**config.mk**
```make
export PLATFORM = ihp-sg13g2
export DESIGN_NAME = sar_ctrl
export DESIGN_NICKNAME = d
export VERILOG_FILES = /design/src/rtl/sar_pkg.sv /design/src/rtl/sar_sync2.sv /design/src/rtl/sar_ctrl.sv
export SDC_FILE = /design/constraint.sdc
export NUM_CORES = 1
export LEC_CHECK = 0
export BUFFER_PORTS_ARGS = -buffer_cell sg13g2_buf_2
export CAP_MARGIN = 20
export CORE_AREA = 35 35 189 154
export CTS_BUF_LIST = sg13g2_buf_4 sg13g2_buf_8
export CTS_CLUSTER_DIAMETER = 100
export DETAILED_ROUTE_END_ITERATION = 7
export DIE_AREA = 0 0 224 189
export PLACE_DENSITY = 0.4
export SETUP_SLACK_MARGIN = 0.05
export SYNTH_ARGS = -nofsm -noshare
export SYNTH_HDL_FRONTEND = slang
export SYNTH_SLANG_ARGS = --single-unit
```
**constraint.sdc**
```tcl
create_clock -name clk_i -period 3.3 [get_ports clk_i]
set_clock_uncertainty 0.15 [all_clocks]
set_input_delay 0.66 -clock clk_i [delete_from_list [all_inputs] [get_ports clk_i]]
set_output_delay 0.66 -clock clk_i [all_outputs]
set_load 0.01 [all_outputs]
```
**src/rtl/sar_pkg.sv**
```systemverilog
// Shared types and default parameters for the FRIDA SAR controller.
package sar_pkg;

    typedef enum logic [2:0] {
        IDLE,
        SAMPLE,
        EVAL,
        RECOVER,
        DONE
    } sar_state_e;

    localparam int unsigned NBITS_DEFAULT     = 8;
    localparam int unsigned T_SAMPLE_DEFAULT  = 4;
    localparam int unsigned T_TIMEOUT_DEFAULT = 16;

    // Cycles the comparator pair needs to travel through the synchronizer
    // before it reflects the current comp_clk phase.
    localparam int unsigned SYNC_SETTLE = 2;

endpackage

```
**src/rtl/sar_sync2.sv**
```systemverilog
// Two-flop synchronizer for asynchronous comparator decision lines.
module sar_sync2 #(
    parameter int unsigned WIDTH = 1
) (
    input  logic             clk_i,
    input  logic             rst_ni,
    input  logic [WIDTH-1:0] d_i,
    output logic [WIDTH-1:0] q_o
);

    logic [WIDTH-1:0] stage1_q;
    logic [WIDTH-1:0] stage2_q;

    always_ff @(posedge clk_i or negedge rst_ni) begin
        if (!rst_ni) begin
            stage1_q <= '0;
            stage2_q <= '0;
        end else begin
            stage1_q <= d_i;
            stage2_q <= stage1_q;
        end
    end

    assign q_o = stage2_q;

endmodule

```
**src/rtl/sar_ctrl.sv**
```systemverilog
// SAR conversion sequencer: samples, clocks the comparator, and resolves the
// DAC trial code MSB-first, reporting the result with a one-cycle done pulse.
module sar_ctrl
    import sar_pkg::*;
#(
    parameter int unsigned NBITS     = NBITS_DEFAULT,
    parameter int unsigned T_SAMPLE  = T_SAMPLE_DEFAULT,
    parameter int unsigned T_TIMEOUT = T_TIMEOUT_DEFAULT
) (
    input  logic             clk_i,
    input  logic             rst_ni,
    input  logic             start_i,
    input  logic             comp_p_i,
    input  logic             comp_n_i,
    output logic             comp_clk_o,
    output logic             sample_o,
    output logic [NBITS-1:0] dac_p_o,
    output logic [NBITS-1:0] dac_n_o,
    output logic             busy_o,
    output logic             done_o,
    output logic [NBITS-1:0] data_o,
    output logic             meta_o
);

    localparam int unsigned CNT_MAX = (T_TIMEOUT > T_SAMPLE) ? T_TIMEOUT : T_SAMPLE;
    localparam int unsigned CNT_W   = $clog2(CNT_MAX + 1);

    localparam logic [CNT_W-1:0] CNT_TIMEOUT    = CNT_W'(T_TIMEOUT);
    localparam logic [CNT_W-1:0] CNT_SAMPLE_END = CNT_W'(T_SAMPLE - 1);
    localparam logic [CNT_W-1:0] CNT_SETTLE     = CNT_W'(SYNC_SETTLE);

    sar_state_e       state_q, state_d;
    logic [CNT_W-1:0] cnt_q, cnt_d;
    logic [NBITS-1:0] code_q, code_d;
    logic [NBITS-1:0] trial_q, trial_d;
    logic             meta_r_q, meta_r_d;
    logic             comp_clk_q, comp_clk_d;
    logic             sample_q, sample_d;
    logic [NBITS-1:0] dac_p_q, dac_p_d;
    logic [NBITS-1:0] dac_n_q;
    logic             busy_q, busy_d;
    logic             done_q, done_d;
    logic [NBITS-1:0] data_q, data_d;
    logic             meta_q, meta_d;

    logic [1:0] comp_sync;
    logic       sp, sn;
    logic       settled, timed_out, resolved, reset_seen;

    sar_sync2 #(
        .WIDTH(2)
    ) u_sync (
        .clk_i (clk_i),
        .rst_ni(rst_ni),
        .d_i   ({comp_p_i, comp_n_i}),
        .q_o   (comp_sync)
    );

    assign sp = comp_sync[1];
    assign sn = comp_sync[0];

    // The pair is trusted only once it reflects the present comp_clk phase.
    assign settled    = (cnt_q >= CNT_SETTLE);
    assign timed_out  = (cnt_q == CNT_TIMEOUT);
    assign resolved   = settled && (sp ^ sn);
    assign reset_seen = settled && !sp && !sn;

    always_comb begin
        state_d  = state_q;
        cnt_d    = cnt_q + CNT_W'(1);
        code_d   = code_q;
        trial_d  = trial_q;
        meta_r_d = meta_r_q;
        data_d   = data_q;
        meta_d   = meta_q;
        done_d   = 1'b0;

        unique case (state_q)
            IDLE: begin
                cnt_d = '0;
                if (start_i) begin
                    state_d             = SAMPLE;
                    code_d              = '0;
                    trial_d             = '0;
                    trial_d[NBITS-1]    = 1'b1;
                    meta_r_d            = 1'b0;
                end
            end
            SAMPLE: begin
                if (cnt_q == CNT_SAMPLE_END) begin
                    state_d = EVAL;
                    cnt_d   = '0;
                end
            end
            EVAL: begin
                if (resolved) begin
                    state_d = RECOVER;
                    cnt_d   = '0;
                    if (sp) begin
                        code_d = code_q | trial_q;
                    end
                end else if (timed_out) begin
                    state_d  = RECOVER;
                    cnt_d    = '0;
                    meta_r_d = 1'b1;
                end
            end
            RECOVER: begin
                if (reset_seen || timed_out) begin
                    cnt_d = '0;
                    if (!reset_seen) begin
                        meta_r_d = 1'b1;
                    end
                    if (trial_q[0]) begin
                        state_d = DONE;
                        data_d  = code_q;
                        meta_d  = meta_r_d;
                        done_d  = 1'b1;
                    end else begin
                        state_d = EVAL;
                        trial_d = trial_q >> 1;
                    end
                end
            end
            DONE: begin
                state_d = IDLE;
                cnt_d   = '0;
                code_d  = '0;
                trial_d = '0;
            end
            default: begin
                state_d = IDLE;
                cnt_d   = '0;
            end
        endcase

        busy_d     = (state_d != IDLE);
        sample_d   = (state_d == SAMPLE);
        comp_clk_d = (state_d == EVAL);
        dac_p_d    = (state_d inside {SAMPLE, EVAL, RECOVER}) ? (code_d | trial_d) : code_d;
    end

    always_ff @(posedge clk_i or negedge rst_ni) begin
        if (!rst_ni) begin
            state_q    <= IDLE;
            cnt_q      <= '0;
            code_q     <= '0;
            trial_q    <= '0;
            meta_r_q   <= 1'b0;
            comp_clk_q <= 1'b0;
            sample_q   <= 1'b0;
            dac_p_q    <= '0;
            dac_n_q    <= '1;
            busy_q     <= 1'b0;
            done_q     <= 1'b0;
            data_q     <= '0;
            meta_q     <= 1'b0;
        end else begin
            state_q    <= state_d;
            cnt_q      <= cnt_d;
            code_q     <= code_d;
            trial_q    <= trial_d;
            meta_r_q   <= meta_r_d;
            comp_clk_q <= comp_clk_d;
            sample_q   <= sample_d;
            dac_p_q    <= dac_p_d;
            dac_n_q    <= ~dac_p_d;
            busy_q     <= busy_d;
            done_q     <= done_d;
            data_q     <= data_d;
            meta_q     <= meta_d;
        end
    end

    assign comp_clk_o = comp_clk_q;
    assign sample_o   = sample_q;
    assign dac_p_o    = dac_p_q;
    assign dac_n_o    = dac_n_q;
    assign busy_o     = busy_q;
    assign done_o     = done_q;
    assign data_o     = data_q;
    assign meta_o     = meta_q;

endmodule
```
==> key figures, run 1 <==
Run status
  • Outcome: finished with violations
  • Failing checks: fanout limit

Die
  • Initial Utilization: 25.0%
  • CORE AREA: around 17000 um^2
  • Row cnt: 30
  • Die Wd: ~220 um
  • Die ar.: ~42000 um^2
  • Tapcells: 0
  • I/O pin total: 34
  • Die Ht: roughly 190 um

Timing
  • Final Hold Slack: between 40 and 50 ps
  • Endpoints failing hold: 0
  • Slew @ Worst Pin: ~450 ps
  • Final Max Tran Viols: 0
  • Fmax: 562 MHz
  • Final period utilization: a little over half
  • Tmin final: 1780 ps
  • Relative slew slack: between 80% and 90%
  • Worst Setup Slack, final: about 1500 ps
  • RSZ-0062 raised after global routing: false
  • Setup TNS: 0 ps
  • Max-fanout violation count: 1
  • Endpoints failing setup: 0

Synth
  • Cell taking the most area after synthesis: dfrbpq_1
  • Cell variety after synth: 28
  • Sequential element share of the synthesized area: between 60% and 70%
  • Commonest cells in the netlist: dfrbpq_1, inv_1, o21ai_1
  • Most frequent cell after synthesis: dfrbpq_1
  • Mean Syn Cell Area: 20.3 um^2
  • Synth Instances: around 210
  • Mapped Area: between 4000 and 5000 um^2
  • Flops & latches, synth: 57
  • Synth top area share: between 60 and 70%
  • Synth area leaders: dfrbpq_1, mux2_1, inv_1
  • Synth Flop Type: dfrbpq_1
  • Mapped Nets: 219
  • Yosys warns: 1

Place
  • GP Congestion: around 0.49
  • Port Buf Inserts: 33
  • Final HPWL from detailed placement: 6220 um
  • Placed cell areas: 4610 um^2
  • Placed Instances: about 250
  • Setup Slack @ Placement: 1350 ps

Global routing
  • First-pass GRT wire length: around 12000 um
  • Initial antenna violation count: 0
  • Global route overflow: 0
  • Vias in the first global route: about 1800
  • Gr usage total: roughly 2.7%
  • Largest net degree at the start of global routing: 17

Clocking
  • Setup Fix Bufs, Post-CTS: 0
  • Cts repair resizes: 0
  • Hold buffer count at cts: 0
  • Skew-Pair Late Insertion Delay: roughly 220 ps
  • Sink Count: 57
  • CTS buffer count: 17
  • Max clock buf depth: 2
  • CTS tree: done
  • Root Driver: buf_8
  • Htree depth: 4
  • CTS clock-pin slew for the worst setup and hold paths: approximately 30 ps

Final layout
  • Share of cells above drive strength 1: between 15 and 20%
  • Final Net Count: 276
  • Design Area, Final: 5050 um^2
  • Ant diodes: 0
  • Final Non-Filler Cells: 276
  • Area delta synth->final: 16.1%
  • Core Util, Final: about 29%

Min path
  • Hold path startpoint: u_sync.stage1_q[0]
  • WHS Path Cells: 0
  • HP Class: reg -> reg

Detailed routing
  • Max Used Layer: Metal4
  • Total routed wire length on the Metal2 layer: ~3900 um
  • WL/cell: between 20 and 30 um
  • Via count: between 1500 and 2000
  • Vias per cell: 6.00
  • Metal3 wire length: ~4200 um
  • Antenna Violating Nets Remaining: 0
  • Final wirelength: just over 8000 um
  • Drt initial violations: 67
  • Drt pass-1 iters: 4
  • Metal4 wire length: between 30 and 40 um
  • DRC: 0

Critical path
  • CP required: between 3000 and 4000 ps
  • Slowest stage delay, CP: 450 ps
  • Setup CP Type: reg -> reg
  • CP startpoint kind: flop
  • Slowest CP cell: nand3b_1
  • Crit path from: cnt_q[4]
  • CP Max Fanout: 7
  • Crit Reg-Reg Startpoint: cnt_q[4]
  • FF-to-FF path depth: 5
  • Cell chain of the critical path: nor2b_1 > a22oi_1 > nand3b_1 > buf_1 > mux2_1
  • CP arrival: between 1500 and 2000 ps
  • Crit. End Element: flop

Power and ir drop
  • Worst vdd ir: between 2 and 2.5 mV
  • Power per Cell Area: approximately 400 nW/um^2
  • Static Leak: around 800 nW
  • Tot Pwr: just over 2 mW

Run
  • MaxCap Viol Count: 0
[worst paths after layout]
path,endpoint,slack (ps)
setup / recovery,data_o[6],1520
hold / removal,u_sync.q_o[0],40
setup reg to reg,data_o[6],1520
hold reg to reg,u_sync.q_o[0],40
max in group asynchronous,dac_n_o[2],1750
min in group asynchronous,done_o,480
[cell type report]
cell class                      count  area (um^2)
Clock buffer                       17          401
Clock inverter                      7         38.1
Fill cell                        1184        12400
Inverter                           36          196
Multi-Input combinational cell    112         1220
Sequential cell                    57         2790
Timing Repair Buffer               47          401
[flip-flops by register name (all words and copies together), names as in the netlist]
signal	count
done_o	1
cnt_q	5
u_sync.q_o	2
u_sync.stage1_q	2
trial_q	8
code_q	8
dac_n_o	8
meta_o	1
busy_o	1
dac_p_o	8
data_o	8
meta_r_q	1
comp_clk_o	1
sample_o	1
state_q	2
[metal layers]
metal / GRT usage (%) / up-vias
Metal1: - / 876
Metal5: 0 / -
Metal3: 5.18 / 12
Metal2: 5.70 / 768
Metal4: 0 / 0
[cell families (layout without fill, tap and decap cells)]
kind of cell	after synthesis	in the layout	synth area share (%)
xor gates and xnor gates	3	3	1.00
AOI/OAI and AO/OA	43	43	9.83
muxes	15	15	6.26
DFF	57	57	64.2
buffers and inverters	45	107	7.76
and+or+nand+nor	51	51	11.0
[cells in the final DEF, fill, tap and decap left out]
master,instances
dfrbpq_1,57
inv_1,43
buf_2,33
o21ai_1,21
buf_8,17
a22oi_1,15
mux2_1,15
buf_1,14
nand2_1,13
nor2_1,7
nor3_1,5
nand2b_1,5
a21oi_1,5
nor2b_1,4
nand3b_1,3
and2_1,3
xor2_1,3
nor3_2,2
and3_1,2
a221oi_1,2
nor4_1,2
or4_1,1
nor2b_2,1
or2_1,1
and4_1,1
nand3_1,1
[critical path: cells and delay by family, from the launching register on]
family	cells	cell delay [ps]
AND/OR/NAND/NOR	2	630
AO/OA/AOI/OAI	1	240
buffers and inverters	1	230
multiplexers	1	170
flip-flops	1	230
[power breakdown]
| group | total, mW | switching (mW) | internal [mW] |
|---|---|---|---|
| Sequential | 1.12 | 0.0480 | 1.07 |
| Clock | 0.584 | 0.204 | 0.380 |
| Combinational | 0.321 | 0.192 | 0.129 |
Note: power is estimated with default switching activity, not from simulation.
==> run 2: changes to the inputs <==
--- a/config.mk
+++ b/config.mk
@@ -12,7 +12,7 @@
 export CTS_CLUSTER_DIAMETER = 100
 export DETAILED_ROUTE_END_ITERATION = 7
 export DIE_AREA = 0 0 224 189
-export PLACE_DENSITY = 0.4
+export PLACE_DENSITY = 0.42
 export SETUP_SLACK_MARGIN = 0.05
 export SYNTH_ARGS = -nofsm -noshare
 export SYNTH_HDL_FRONTEND = slang
==> constraint.sdc (replaced) <==
create_clock -name clk_i -period 1.6 [get_ports clk_i]
set_clock_uncertainty 0.15 [all_clocks]
set_input_delay 0.32 -clock clk_i [delete_from_list [all_inputs] [get_ports clk_i]]
set_output_delay 0.32 -clock clk_i [all_outputs]
set_load 0.01 [all_outputs]
==> key figures, run 2 (synthesis gave the netlist of run 1 again) <==
Clocking
  • Skew-Pair Late Insertion Delay: 220 ps (about the same)
  • Root Driver: buf_8
  • Sink Count: 57 (unchanged)
  • CTS clock-pin slew for the worst setup and hold paths: 30 ps (about the same)
  • Max clock buf depth: 2 (unchanged)
  • CTS tree: done
  • Hold buffer count at cts: 0 (unchanged)
  • CTS buffer count: 17 (unchanged)
  • Htree depth: 4 (unchanged)

Run
  • MaxCap Viol Count: 0 (unchanged)

Run status
  • Failing checks: fanout limit
  • Outcome: finished with violations

Power and ir drop
  • Static Leak: 789 nW (-0.76%)
  • Tot Pwr: 4.25 mW (+110%)
  • Power per Cell Area: 813 nW/um^2 (+100%)
  • Worst vdd ir: 4.65 mV (+120%)

Timing
  • Final period utilization: 90.3% (+36 points)
  • Fmax: 692 MHz (+23%)
  • Tmin final: 1440 ps (-335 ps)
  • Final Max Tran Viols: 0 (unchanged)
  • Max-fanout violation count: 1 (unchanged)
  • Setup TNS: 0 ps (unchanged)
  • Endpoints failing setup: 0 (unchanged)
  • RSZ-0062 raised after global routing: false
  • Relative slew slack: 90.7% (+8.5 points)
  • Final Hold Slack: 36.4 ps (-4.71 ps)
  • Endpoints failing hold: 0 (unchanged)
  • Slew @ Worst Pin: 233 ps (-213 ps)

Final layout
  • Commonest non-fill, non-tap cell in the layout: dfrbpq_1
  • Final Net Count: 294 (+6.5%)
  • Ant diodes: 0 (unchanged)
  • Share of cells above drive strength 1: 21.1% (+1.9 points)
  • Area delta synth->final: 20.2%
  • Most frequent cells in the layout: dfrbpq_1, inv_1, buf_2, buf_1, o21ai_1

Die
  • Die Ht: 189 um (unchanged)
  • Initial Utilization: 25.0% (unchanged)
  • Die ar.: 42300 um^2 (unchanged)
  • Tapcells: 0 (unchanged)
  • Die Wd: 224 um (unchanged)
  • I/O pin total: 34 (unchanged)
  • CORE AREA: 17400 um^2 (unchanged)
  • Row cnt: 30 (unchanged)

Detailed routing
  • Via count: 1667 (+0.66%)
  • Antenna Violating Nets Remaining: 0 (unchanged)
  • Total routed wire length on the Metal2 layer: 3730 um (-3.3%)
  • Drt initial violations: 55 (-18%)
  • Metal4 wire length: 13 um (-63%)
  • Vias per cell: 5.67 (-5.5%)
  • WL/cell: 27.2 um (-7.1%)
  • DRC: 0 (unchanged)
  • Final wirelength: 8010 um (-1.1%)
  • Metal3 wire length: 4260 um (+1.5%)
  • Drt pass-1 iters: 4 (unchanged)

Critical path
  • Slowest stage delay, CP: 330 ps (-120 ps)
  • Slowest CP cell: and4_2
  • CP arrival: 1370 ps (-360 ps)
  • Setup CP Type: reg -> reg
  • Crit. End Element: flop
  • Cell chain of the critical path: nor2b_2 > nor2b_1 > and4_2 > a22oi_1 > o21ai_1
  • CP required: 1530 ps (-1720 ps)
  • CP startpoint kind: flop
  • CP Max Fanout: 8 (+1)

Global routing
  • Gr usage total: 2.70% (-0.0089 points)
  • Global route overflow: 0 (unchanged)
  • Vias in the first global route: 1863 (+3.7%)
  • Largest net degree at the start of global routing: 17 (unchanged)
  • First-pass GRT wire length: 12300 um (+0.29%)
  • Initial antenna violation count: 0 (unchanged)

Place
  • Port Buf Inserts: 33 (unchanged)
  • GP Congestion: 0.488 (+0.16%)
  • Final HPWL from detailed placement: 6260 um (+0.69%)

Min path
  • HP Class: in -> reg
[run 2: cell count changes in the layout (fill, tap and decap cells not counted)]
cell / change
and4_1: -1
buf_1: +10
and4_2: +1
buf_8: +2
buf_4: +1
buf_2: +5
[run 2: final cells by class]
cell class                      count  area [um^2]
Clock buffer                       17          401
Sequential cell                    57         2790
Timing Repair Buffer               65          581
Clock inverter                      7         38.1
Inverter                           36          196
Fill cell                        1163        12200
Multi-Input combinational cell    112         1220
[run 2: final timing paths]
path                               startpoint            endpoint  slack, ps  depth (start not counted)
max                                state_q[0]          dac_p_o[7]        160                          5
min                                  comp_n_i  u_sync.stage1_q[0]         40                          1
max reg2reg                        state_q[0]          dac_p_o[7]        160                          5
min reg2reg                u_sync.stage1_q[1]       u_sync.q_o[1]         40                          0
max in group asynchronous              rst_ni           code_q[3]        690                          3
min in group asynchronous              rst_ni  u_sync.stage1_q[0]        190                          1
[run 2: power breakdown]
| part | switching [mW] | internal, mW | total [mW] |
|---|---|---|---|
| combinational | 0.431 | 0.326 | 0.757 |
| clock | 0.408 | 0.783 | 1.19 |
| sequential | 0.0934 | 2.21 | 2.31 |
| total | 0.933 | 3.32 | 4.25 |
[run 2: what timing repair did]
item / 4_1_cts / 5_1_grt
setup buffers: 0 / 3
setup endpoints to repair: 0 / 17
resized for setup: 0 / 1
[run 2: per-layer routing]
layer	vias up	share of wire [%]	track usage, %
Metal1	919	-	-
Metal2	741	47	5.60
Metal3	7	53	5.23
Metal4	0	0.16	0
Metal5	-	0	0
[run 2: critical path, delay by kind of cell, from the launching register on]
kind,cells,cell delay (ps)
AO/OA/AOI/OAI,2,230
AND/OR/NAND/NOR,3,670
flip-flops,1,250
[run 2: stage by stage]
step                instance area, um^2  std cells  setup slack (ps)  util, %
CTS                                5190        291              72.1     29.8
detailed placement                 4750        267              78.4     27.3
floorplan                          4350        214               283        -
global placement                   4750        267              62.8     27.3
finish                             5230        294               156     30.0
global route                       5230        294              61.6     30.0
